### src/rtl/irq_ctrl.sv
// irq_ctrl: six-source interrupt controller with a four-word register window
// (ACK, MASK, PEND, EDGE). Sources are edge- or level-sensitive per bit, and
// the raw pending bits are latched into the PEND register.
//
// An IDLE/ACTIVE/HOLD state machine captures a service vector and presents it
// on hwint until software writes ACK. After the ACK, hwint is held low for
// QUIET_CYC cycles.
//
// Optional feature, macro IRQ_PRIO_EN: when defined, the service vector keeps
// only the lowest-index pending-and-enabled bit. When it is undefined, all such
// bits are serviced together.
module irq_ctrl #(
  parameter int unsigned QUIET_CYC = 3,
  parameter logic [31:0] BASE      = 32'h0000_7F20
) (
  input  logic        clk,
  input  logic        reset,
  input  logic [5:0]  src,
  input  logic [31:0] pr_a,
  input  logic        pr_we,
  input  logic [31:0] pr_wd,
  output logic [31:0] pr_rd,
  output logic [5:0]  hwint
);

  typedef enum logic [1:0] {IDLE, ACTIVE, HOLD} state_t;

  localparam logic [3:0] QUIET = 4'(QUIET_CYC);

  state_t      state_reg;
  logic [5:0]  mask_reg;
  logic [5:0]  edge_reg;
  logic [5:0]  pend_reg;
  logic [5:0]  pend_next;
  logic [5:0]  prev_reg;
  logic [5:0]  svc_reg;
  logic [3:0]  cnt_reg;
  logic [5:0]  hwint_reg;
  logic [5:0]  svc_cap;

  // Address decode: the window is four words, and only word-aligned accesses hit it.
  logic       in_win;
  logic [1:0] off;
  logic       wr_ack;
  logic       wr_mask;
  logic       wr_pend;
  logic       wr_edge;
  logic       ack_fire;
  logic       unused_wd;

  assign in_win   = (pr_a[31:4] == BASE[31:4]) && (pr_a[1:0] == 2'b00);
  assign off      = pr_a[3:2];
  assign wr_ack   = pr_we && in_win && (off == 2'd0);
  assign wr_mask  = pr_we && in_win && (off == 2'd1);
  assign wr_pend  = pr_we && in_win && (off == 2'd2);
  assign wr_edge  = pr_we && in_win && (off == 2'd3);
  // ACK only has an effect while a service is in progress.
  assign ack_fire = wr_ack && (state_reg == ACTIVE);
  assign unused_wd = ^pr_wd[31:6];

  // Per-bit pending logic. An edge bit is sticky until it is cleared by W1C or
  // ACK, and a new rising edge in the same cycle wins over the clear. A level
  // bit simply mirrors the source one cycle late.
  generate
    for (genvar gi = 0; gi < 6; gi++) begin : g_pend
      logic rise;
      logic clr;
      assign rise = src[gi] & ~prev_reg[gi];
      assign clr  = (wr_pend & pr_wd[gi]) | (ack_fire & svc_reg[gi]);
      assign pend_next[gi] = edge_reg[gi] ? (rise | (pend_reg[gi] & ~clr))
                                          : src[gi];
    end
  endgenerate

  // Service vector captured on IDLE->ACTIVE.
`ifdef IRQ_PRIO_EN
  logic [5:0] req;
  assign req     = pend_reg & mask_reg;
  assign svc_cap = req & (~req + 6'd1);
`else
  assign svc_cap = pend_reg & mask_reg;
`endif

  // Software-visible registers and the source previous-sample register.
  always_ff @(posedge clk) begin
    if (reset) begin
      mask_reg <= '0;
      edge_reg <= '0;
      pend_reg <= '0;
      prev_reg <= '0;
    end else begin
      prev_reg <= src;
      pend_reg <= pend_next;
      if (wr_mask) mask_reg <= pr_wd[5:0];
      if (wr_edge) edge_reg <= pr_wd[5:0];
    end
  end

  // Service FSM: capture, hold until ACK, then quiet period before re-arming.
  always_ff @(posedge clk) begin
    if (reset) begin
      state_reg <= IDLE;
      svc_reg   <= '0;
      cnt_reg   <= '0;
      hwint_reg <= '0;
    end else begin
      case (state_reg)
        IDLE: begin
          hwint_reg <= '0;
          if ((pend_reg & mask_reg) != 6'd0) begin
            svc_reg   <= svc_cap;
            hwint_reg <= svc_cap;
            state_reg <= ACTIVE;
          end
        end
        ACTIVE: begin
          if (wr_ack) begin
            hwint_reg <= '0;
            cnt_reg   <= QUIET;
            state_reg <= HOLD;
          end
        end
        HOLD: begin
          hwint_reg <= '0;
          if (cnt_reg <= 4'd1) begin
            cnt_reg   <= '0;
            state_reg <= IDLE;
          end else begin
            cnt_reg <= cnt_reg - 4'd1;
          end
        end
        default: begin
          state_reg <= IDLE;
          hwint_reg <= '0;
        end
      endcase
    end
  end

  assign hwint = hwint_reg;

  // Combinational read mux; out-of-window and ACK reads return zero.
  always_comb begin
    pr_rd = 32'd0;
    if (in_win) begin
      case (off)
        2'd1:    pr_rd = {26'd0, mask_reg};
        2'd2:    pr_rd = {26'd0, pend_reg};
        2'd3:    pr_rd = {26'd0, edge_reg};
        default: pr_rd = 32'd0;
      endcase
    end
  end

endmodule
### config.mk
export PLATFORM = ihp-sg13g2
export DESIGN_NAME = irq_ctrl
export DESIGN_NICKNAME = d
export VERILOG_FILES = /design/src/rtl/irq_ctrl.sv
export SDC_FILE = /design/constraint.sdc
export NUM_CORES = 1
export LEC_CHECK = 0
export BUFFER_PORTS_ARGS = -buffer_cell sg13g2_buf_1
export CAP_MARGIN = 20
export CORE_ASPECT_RATIO = 1.4
export CORE_UTILIZATION = 50
export CTS_BUF_LIST = sg13g2_buf_16
export CTS_CLUSTER_SIZE = 6
export DETAILED_ROUTE_END_ITERATION = 8
export PLACE_DENSITY_LB_ADDON = 0.05
export SYNTH_ARGS = -nofsm -noshare
export SYNTH_HDL_FRONTEND = slang
export SYNTH_SLANG_ARGS = --single-unit
### constraint.sdc
create_clock -name clk -period 1.2 [get_ports clk]
set_clock_uncertainty 0.05 [all_clocks]
set_input_delay 0.12 -clock clk [delete_from_list [all_inputs] [get_ports clk]]
set_output_delay 0.12 -clock clk [all_outputs]
set_load 0.005 [all_outputs]
# Word-level counts from Yosys, hierarchy flattened
# Index checks and enable logic that the tools add are counted.
[totals] latchBits=0 register_bits=42 mem_bits_rw=0 mem_count=0 in_bits=73 romBits=0 word_cells=101
[op_classes] order_cmp=1 n_shift=0 n_eq_ne=9 bitwise=49 reduce_logical=15 mux=18 n_mul=0 div=0 addsub=1
[op_table] cell="28-bit by 11-bit equality test with 1-bit output (second input constant)" n=1
[op_table] cell="1-bit bitwise AND" n=24
[op_table] cell="6-bit 2-to-1 mux" n=3
[op_table] cell="6-bit case mux with 3 select lines" n=1
[op_table] cell="1-bit inverter" n=12
[op_table] cell="1-bit bitwise OR" n=12
[op_table] cell="6-bit case mux with 2 select lines" n=1
[op_table] cell="4-bit 2-to-1 mux" n=2
[op_table] cell="4-bit case mux with 2 select lines" n=1
[op_table] cell="1-bit logical AND" n=7
[op_table] cell="6-bit bitwise AND" n=1
[op_table] cell="2-bit equality test (second input constant)" n=3
[op_table] cell="2-bit zero test" n=3
[op_table] cell="1-bit 2-to-1 mux" n=6
[op_table] cell="2-bit 2-to-1 mux" n=3
[op_table] cell="2-bit != test (second input constant)" n=3
[op_table] cell="2-bit case mux with 3 select lines" n=1
[op_table] cell="6-bit nonzero test" n=1
[op_table] cell="2-bit by 1-bit equality test with 1-bit output (second input constant)" n=2
[op_table] cell="4-bit by 1-bit <= comparator with 1-bit output (second input constant)" n=1
[op_table] cell="2-bit AND reduction" n=2
[op_table] cell="4-bit by 1-bit subtractor with 4-bit output (second input constant)" n=1
[op_table] cell="3-bit AND reduction" n=1
[op_table] cell="2-bit nonzero test" n=1

# Longest topological paths before layout
# Gate-level depths: netlist of the first run.
[logic_depth] word_depth=11 ltp_mapped=6 mapped_depth_nobuf=4

# Worst setup path after synthesis of the first run
# No wires, ideal clock.
[synth_timing] kind="input -> register" startpoint="input pr_a[31]" endpoint="register mask_reg[2]" path_stages=5 t_arrival_ns=0.993 setup_ns=0.122 slack_ns=0.035 path_buffers=1 cell_sequence="nor4_2 -> nand4_1 -> buf_4 -> nor4_2 -> mux2_1"
[synth_between] elab_chain_cells=4
[synth_rtl] item="from (decl)" line_no="19" rtl="input logic [31:0] pr_a,"
[synth_rtl] item="28-bit by 11-bit equality test with 1-bit output" line_no="51" rtl="assign in_win = (pr_a[31:4] == BASE[31:4]) && (pr_a[1:0] == 2'b00);"
[synth_rtl] item="1-bit logical AND" line_no="51"
[synth_rtl] item="1-bit logical AND (2 in series)" line_no="54" rtl="assign wr_mask = pr_we && in_win && (off == 2'd1);"
[synth_rtl] item="to (signal assigned)" line_no="94" rtl="if (wr_mask) mask_reg <= pr_wd[5:0];"
[synth_rtl] item="to (decl)" line_no="31" rtl="logic [5:0] mask_reg;"
# No other way between the ends.
# A chain may end at the register's enable or synchronous reset.

# Worst setup path in the final report of the first run
[layout_timing] startpoint="input pr_a[4]" endpoint="output pr_rd[4]"
[layout_between] elab_chain_cells=3
[layout_rtl] item="28-bit by 11-bit equality test with 1-bit output" line_no="51"
[layout_rtl] item="1-bit logical AND" line_no="51"
[layout_rtl] item="6-bit 2-to-1 mux" line_no="145" rtl="if (in_win) begin"
[layout_rtl] item="to (decl)" line_no="22" rtl="output logic [31:0] pr_rd,"
# No other way between the ends.

==> results.cfg, run 1 <==
[cts]
htreeDepth = 3
cts_buffer_depth = 2
clk_pin_slew_ns = 0.02
clk_latency_ns = 0.16
cts_root_buf = buf_16
clkSinkCount = 42
cts_tree = built
cts_buffers = 9

[timing]
fmax_ghz = 0.8537
drv_fanout = 0
rsz0062_at_grt = true
setup-violations-final = 0
min_period_over_period_pct = 97.61
drv_slew = 0
min_period_ns = 1.171
relSlewSlack_pct = 89.30
tightestPinTransition_ns = 0.2684
hold_viol_final = 0

[setup_path]
end_kind = primary output
critical_path_class = input pin to primary output
cp_data_required_time_ns = 1.03
worstPathArrival_ns = 1.00
startpoint_type = input pin
crit_path_max_fanout = 6

[power_and_ir_drop]
leakagePower_nw = 207.7
power_density_nw_per_um2 = 637.3
p_sw_mw = 0.5620
clkPwrFrac_pct = 42.8
power_frac_seq_pct = 52.9
internal_power_mw = 3.083
sw_frac_of_total_pct = 15.42
peakVddDrop_mv = 6.347
p_comb_share_pct = 4.3
report.power.total_mw = 3.645

[floorplanning]
ioPinCount = 111
initial_utilization_pct = 50.97
die-area_sq_um = 16750
die_h_um = 146.3
die_x_um = 114.5
rows = 29
core_area_sq_um = 8682
taps = 0

[synthesis]
yosysSeqAreaShare_pct = 46.50
synth_cell_types = 29
synth_area_leader_cell = dfrbpq_1
ys.flop_type = dfrbpq_1
synth_common_cells = dfrbpq_1, buf_1, nor2b_1, a22oi_1, nand2_1
yosysMostFrequentCell = dfrbpq_1
syn-instance-count = 275
syn_avg_cell_area_sq_um = 16.09
ys_ff_latch = 42
synthTopCellsByArea = dfrbpq_1, mux2_1, nor2b_1
ys.warnings.count = 1
syn_area_sq_um = 4425
synth.top_cell.area_share_pct = 46.50

[drt]
vias = 2112
drt_iter0_drc = 120
ant_nets = 0
via_per_inst = 5.241
metal3_length_um = 3809
first_pass_iters = 4
drt-total-wl_um = 9163
drc = 0
wl_metal4_um = 159
wl_per_cell_um = 22.74
wl_metal2_um = 5194

[global_route]
antenna_found_initial = 0
grt_overflow = 0
grt_pass1_vias = 2202
grtUsageTotal_pct = 7.798
grt_pass1_wl_um = 14210
grt_start_max_net_pins = 9

[cells_and_area]
nets = 472
design_area_sq_um = 5719
drive_gt1_share_pct = 9.677
multiInputGateArea_sq_um = 2034
instances_no_fill = 403
diodes = 0
fillCellCount = 474
area_growth_pct = 29.23
regArea_sq_um = 2058

[placed_design]
place_congestion = 0.5781
dp.cells = 386
portBuffers = 58
dp_hpwl_um = 7391
dpl_cell_area_sq_um = 5231

[outcome]
outcome = finished, final reports clean

[flow_run]
max-cap-violations = 0

[worst_hold_path]
hold_path.class = input pin to flip-flop
==> path summary, 6_finish.rpt <==
path | endpoint | slack, ns | startpoint | cells past startpoint
setup reg to reg | pend_reg[3]$_SDFF_PP0_ | 0.16 | state_reg[0]$_SDFFE_PP0P_ | 5
hold reg to reg | hwint[5]$_SDFFE_PP0P_ | 0.24 | hwint[5]$_SDFFE_PP0P_ | 2
hold / removal | prev_reg[3]$_SDFF_PP0_ | 0.08 | src[3] | 2
setup / recovery | pr_rd[4] | 0.03 | pr_a[4] | 7
==> cell usage in the layout (no fill, tap or decap), drive strengths merged, types with 15 or more instances in the layout <==
cell	instances
a21oi	15
nand2	21
buf	96
tielo	26
a22oi	21
mux2	19
nand3	19
tiehi	42
dfrbpq	42
nor2b	30
==> area by class of cell <==
class                   instances  share of cell area (%)
clock buffers                   9                   7.138
clock inverters                 6                  0.5711
inverters                       4                  0.3807
multi-input cells             187                   35.56
flip-flops and latches         42                   35.98
tie cells                      68                   8.629
repair buffers                 87                   11.74
==> cells by family (layout without fill, tap and decap cells) <==
family,Yosys count,in the layout,synth area share [%]
and+or+nand+nor,117,117,26.24
other,2,68,0.3281
AOI/OAI and AO/OA,51,51,11.42
muxes,19,19,7.791
buffers and inverters,44,106,7.709
DFF,42,42,46.50
==> power by group through the flow <==
stage	logic [mW]	clock network, mW	registers, mW
floorplan	0.103	0	1.94
global placement	0.145	0	1.94
detailed placement	0.148	0	1.94
CTS	0.148	1.57	1.93
global route	0.176	1.63	1.93
finish	0.155	1.56	1.93
==> critical path: stages <==
cell and delay [ns]:
buf_1 0.06, nor4_2 0.13, nand4_1 0.15, buf_2 0.11, or3_2 0.27, nor2_2 0.07, buf_2 0.09
==> per-stage QoR <==
stage | utilization, % | TNS, ns | setup slack, ns | hold slack, ns
3_3_place_gp | 60.25 | -0.9868 | -0.1058 | 0.2323
6_report | 65.87 | 0 | 0.02864 | 0.08399
2_1_floorplan | - | 0 | 0.03495 | 0.1601
3_5_place_dp | 60.25 | -1.033 | -0.1113 | 0.2350
4_1_cts | 65.50 | 0 | 0.02183 | 0.07258
5_1_grt | 65.87 | -0.1618 | -0.03826 | 0.06890
==> routing by layer <==
metal	share of wire, %	track usage [%]	vias to the layer above
Metal5	0	0	-
Metal4	1.7	0	0
Metal3	42	11.73	33
Metal2	57	20.23	913
Metal1	-	-	1166
==> what timing repair did <==
action,4_1_cts,5_1_grt
endpoints found under the setup margin,6,12
gates resized for setup,0,12
setup buffers,2,0
hold buffers,0,0
pin swaps,3,12
(Power assumes the default switching activity.)
==> run 2: changes to the inputs <==
--- a/config.mk
+++ b/config.mk
@@ -9,7 +9,6 @@
 export CAP_MARGIN = 20
 export CORE_ASPECT_RATIO = 1.4
 export CORE_UTILIZATION = 50
-export CTS_BUF_LIST = sg13g2_buf_16
 export CTS_CLUSTER_SIZE = 6
 export DETAILED_ROUTE_END_ITERATION = 8
 export PLACE_DENSITY_LB_ADDON = 0.05
==> run 2 against run 1 <==
Effect of this change:
- sequential share of layout area is 1.2 points higher
- fmax is 1.5% lower
- via count is 1.5% higher
- combinational power is 7% higher
- final cell count is 1.5% higher
- core utilization is 2.2 points lower
- first-iteration DRC count is 32% lower
- critical path depth stayed put
- critical endpoint unchanged
==> results.cfg, run 2 (synthesis results as in run 1) <==
[outcome]
outcome = finished, final reports clean

[drt]
first_pass_iters = 5
drt_iter0_drc = 82
wl_per_cell_um = 22.56
vias = 2143
via_per_inst = 5.240
drt-total-wl_um = 9226
drc = 0
ant_nets = 0

[setup_path]
end_kind = primary output
cp_data_required_time_ns = 1.03
critical_path_class = input pin to primary output
critPathMaxStageDelay_ns = 0.27
cpMostUsedCell = buf_2
cp_top_family = simple AND/OR/NAND/NOR gates
worstPathArrival_ns = 1.02
path_cells = buf_1 -> nor4_2 -> nand4_1 -> buf_2 -> or3_2 -> nor2_2 -> buf_2
crit_path_max_fanout = 6
crit_slowest_cell = or3_2
startpoint_type = input pin
critPathBufInv = 3

[worst_hold_path]
hold_path.class = input pin to flip-flop

[cts]
cts_tree = built
cts_buffer_depth = 2
clk_latency_ns = 0.23
cts_root_buf = buf_4
clkSinkCount = 42
cts_buffers = 9
htreeDepth = 3
clk_pin_slew_ns = 0.04

[placed_design]
place_congestion = 0.5781
dp_hpwl_um = 7391
portBuffers = 58
dp.cells = 386

[timing]
tightestPinTransition_ns = 0.2734
min_period_ns = 1.189
setup_tns_ns = 0
hold_viol_final = 0
rsz0062_at_grt = true
setup-violations-final = 0
relSlewSlack_pct = 89.10
drv_fanout = 0
min_period_over_period_pct = 99.06
drv_slew = 0
fmax_ghz = 0.8413

[floorplanning]
taps = 0
initial_utilization_pct = 50.97
die-area_sq_um = 16750
ioPinCount = 111
die_x_um = 114.5
die_h_um = 146.3
rows = 29
core_area_sq_um = 8682

[power_and_ir_drop]
peakVddDrop_mv = 4.305
leakagePower_nw = 211.5
clkPwrFrac_pct = 22.6
internal_power_mw = 2.268
power_density_nw_per_um2 = 487.0
p_sw_mw = 0.4250
power_frac_seq_pct = 71.2
sw_frac_of_total_pct = 15.78
p_comb_share_pct = 6.2

[cells_and_area]
instances_no_fill = 409
final_common_cell = buf_1
area_growth_pct = 24.97
drive_gt1_share_pct = 9.535
fin_util_pct = 63.70
diodes = 0
mostFrequentLayoutCells = buf_1, dfrbpq_1, tiehi, nor2b_1, tielo
nets = 478

[global_route]
grt_start_max_net_pins = 9
grt_overflow = 0
antenna_found_initial = 0
grt_pass1_vias = 2202
grt_pass1_wl_um = 14160
grtUsageTotal_pct = 7.736

[flow_run]
max-cap-violations = 0
-- run 2: cell types whose count changed in the layout (fill, tap and decap cells not counted), sizes merged --
cell | previous run | this run
buf | 96 | 97
dlygate4sd3 | 0 | 5
-- run 2: power groups by stage --
stage	logic [mW]	registers, mW	clock network, mW
floorplan	0.103	1.94	0
global placement	0.145	1.94	0
detailed placement	0.148	1.94	0
CTS	0.148	1.92	0.626
global route	0.187	1.92	0.686
finish	0.166	1.92	0.610
-- run 2: final cells by class --
class,instances,area (sq um)
Inverter,4,21.77
Clock buffer,9,130.6
Fill cell,491,3152
Multi-Input combinational cell,187,2034
Tie cell,68,493.5
Timing Repair Buffer,93,760.2
Clock inverter,6,32.66
Sequential cell,42,2058
-- run 2: final timing paths --
check | end | cells after the start | slack [ns] | start
setup / recovery | pr_rd[4] | 7 | 0.01 | pr_a[4]
hold / removal | prev_reg[2]$_SDFF_PP0_ | 2 | 0.02 | src[2]
setup reg to reg | pend_reg[3]$_SDFF_PP0_ | 5 | 0.15 | state_reg[0]$_SDFFE_PP0P_
hold reg to reg | hwint[4]$_SDFFE_PP0P_ | 2 | 0.24 | hwint[4]$_SDFFE_PP0P_
-- run 2: layer usage --
layer	vias to the layer above	track usage [%]	wire (um)
Metal1	1175	-	-
Metal5	-	0	0
Metal4	0	0	143
Metal3	35	11.78	3861
Metal2	933	19.90	5221
-- run 2: through the flow --
step | hold slack, ns | setup slack, ns | area (sq um) | power, mW
after CTS | 0.007050 | 0.02183 | 5416 | 2.692
after floorplan | 0.1601 | 0.03495 | 4904 | 2.040
after global placement | 0.2323 | -0.1058 | 5231 | 2.086
after detailed placement | 0.2350 | -0.1113 | 5231 | 2.090
final | 0.02127 | 0.01130 | 5530 | 2.693
after global routing | 0.002635 | -0.03957 | 5530 | 2.790
-- run 2: timing repair --
action                                 CTS  global route
setup buffers                            3             0
resized for setup                        0            12
endpoints found under the hold margin    0             5
pin swaps                                3            12
setup endpoints to repair                6            12
hold buffers                             0             5
==> run 3: changes to the inputs <==
--- a/config.mk
+++ b/config.mk
@@ -8,6 +8,7 @@
 export BUFFER_PORTS_ARGS = -buffer_cell sg13g2_buf_1
 export CAP_MARGIN = 20
 export CORE_ASPECT_RATIO = 1.4
+export CORE_MARGIN = 24
 export CORE_UTILIZATION = 50
 export CTS_CLUSTER_SIZE = 6
 export DETAILED_ROUTE_END_ITERATION = 8
==> run 3 against run 2 <==
Effect of this change:
- core utilization is 2.6 points higher
- flip-flop and latch count is the same
- first-iteration DRC count increased by 98%
- power is essentially flat
- global-route usage decreased by 0.99 points
- worst hold slack worse by 0.0074 ns
- largest cell class unchanged
- highest routed layer unchanged
==> results.cfg, run 3 (synthesis results as in run 1) <==
[setup_path]
cp_data_required_time_ns = 1.03
startpoint_type = input pin
r2r_setup_slack_ns = 0.15
crit_path_max_fanout = 6
crit_start = pr_a[12]
critical_path_class = input pin to primary output
r2r-start = state_reg[0]$_SDFFE_PP0P_
end_kind = primary output
worstPathArrival_ns = 1.00

[timing]
drv_fanout = 0
hold_viol_final = 0
setup-violations-final = 0
relSlewSlack_pct = 88.46
min_period_ns = 1.167
rsz0062_at_grt = true
drv_slew = 0
min_period_over_period_pct = 97.23
setup_tns_ns = 0
tightestPinTransition_ns = 0.2893
fmax_ghz = 0.8571

[cells_and_area]
diodes = 0
final_common_cell = buf_1
drive_gt1_share_pct = 10.02
fillCellCount = 438
mostFrequentLayoutCells = buf_1, dfrbpq_1, tiehi, nor2b_1, tielo
nets = 478
area_growth_pct = 25.63
fin_util_pct = 66.32

[outcome]
outcome = finished, final reports clean

[power_and_ir_drop]
sw_frac_of_total_pct = 15.82
peakVddDrop_mv = 4.444
p_sw_mw = 0.4257
power_density_nw_per_um2 = 484.1
power_frac_seq_pct = 71.3
leakagePower_nw = 197.8
clkPwrFrac_pct = 22.7
report.power.total_mw = 2.691
internal_power_mw = 2.266
p_comb_share_pct = 5.9

[worst_hold_path]
hold_path.class = input pin to flip-flop
min_from = src[1]

[global_route]
antenna_found_initial = 0
grt_overflow = 0
grt_start_max_net_pins = 9
grt_pass1_vias = 2277
grt_pass1_wl_um = 15000
grtUsageTotal_pct = 6.748

[cts]
clkSinkCount = 42
cts_buffer_depth = 2
cts_buffers = 9
clk_pin_slew_ns = 0.04
clk_latency_ns = 0.23
cts_root_buf = buf_4
htreeDepth = 3
cts_tree = built

[placed_design]
portBuffers = 58
place_congestion = 0.5674
dp_hpwl_um = 7891

[drt]
drt_iter0_drc = 162
vias = 2200
drt-total-wl_um = 9920
wl_per_cell_um = 24.25
via_per_inst = 5.379
drc = 0
ant_nets = 0
first_pass_iters = 4

[flow_run]
max-cap-violations = 0

[floorplanning]
die_h_um = 159.3
rows = 28
die-area_sq_um = 20310
ioPinCount = 111
initial_utilization_pct = 52.79
taps = 0
die_x_um = 127.5
core_area_sq_um = 8383
## run 3: changes by cell type in the layout (fill, tap and decap cells not counted), sizes merged
cell,change
dlygate4sd3,-1
buf,+1
## run 3: cell type report
type	count	area (sq um)	area share, %
Sequential cell	42	2058	37.01
Multi-Input combinational cell	187	2034	36.59
Timing Repair Buffer	93	789.3	14.20
Tie cell	68	493.5	8.877
Clock buffer	9	130.6	2.350
Clock inverter	6	32.66	0.5875
Inverter	4	21.77	0.3916
## run 3: worst paths after layout
path | depth (start not counted) | to
worst max-delay path | 7 | pr_rd[4]
worst min-delay path | 2 | prev_reg[1]$_SDFF_PP0_
worst max register to register | 5 | pend_reg[4]$_SDFF_PP0_
worst min register to register | 2 | hwint[4]$_SDFFE_PP0P_
## run 3: metrics by stage
stage	area (sq um)	setup WS [ns]	cells	hold slack [ns]
floorplan	4904	0.03495	341	0.1601
global placement	5238	-0.05300	384	0.2320
detailed placement	5238	-0.07102	384	0.2368
CTS	5470	0.004945	406	0.001862
global route	5559	-0.04119	409	0.004394
finish	5559	0.03323	409	0.01390
## run 3: power groups by stage
stage,registers (mW),clock network [mW],logic [mW]
floorplan,1.94,0,0.103
global placement,1.94,0,0.142
detailed placement,1.94,0,0.144
CTS,1.92,0.636,0.149
global route,1.92,0.688,0.184
finish,1.92,0.612,0.160
## run 3: critical path, stage by stage
cell and delay [ns]:
buf_1 0.05, and4_1 0.15, nand4_1 0.13, buf_4 0.12, or3_2 0.27, nor2_2 0.08, buf_2 0.09
## run 3: metal layers
metal   vias to the layer above  wire (um)  GRT usage (%)
Metal1                     1174          -              -
Metal2                      982       5260          16.76
Metal3                       44       4437          10.77
Metal4                        0        221              0
Metal5                        -          0              0
## run 3: repair_timing
action | in CTS | in global routing
setup endpoints to repair | 6 | 12
hold endpoints to repair | 2 | 2
pin swaps | 3 | 9
hold buffers | 2 | 2
setup buffers | 5 | 2
resized for setup | 0 | 12
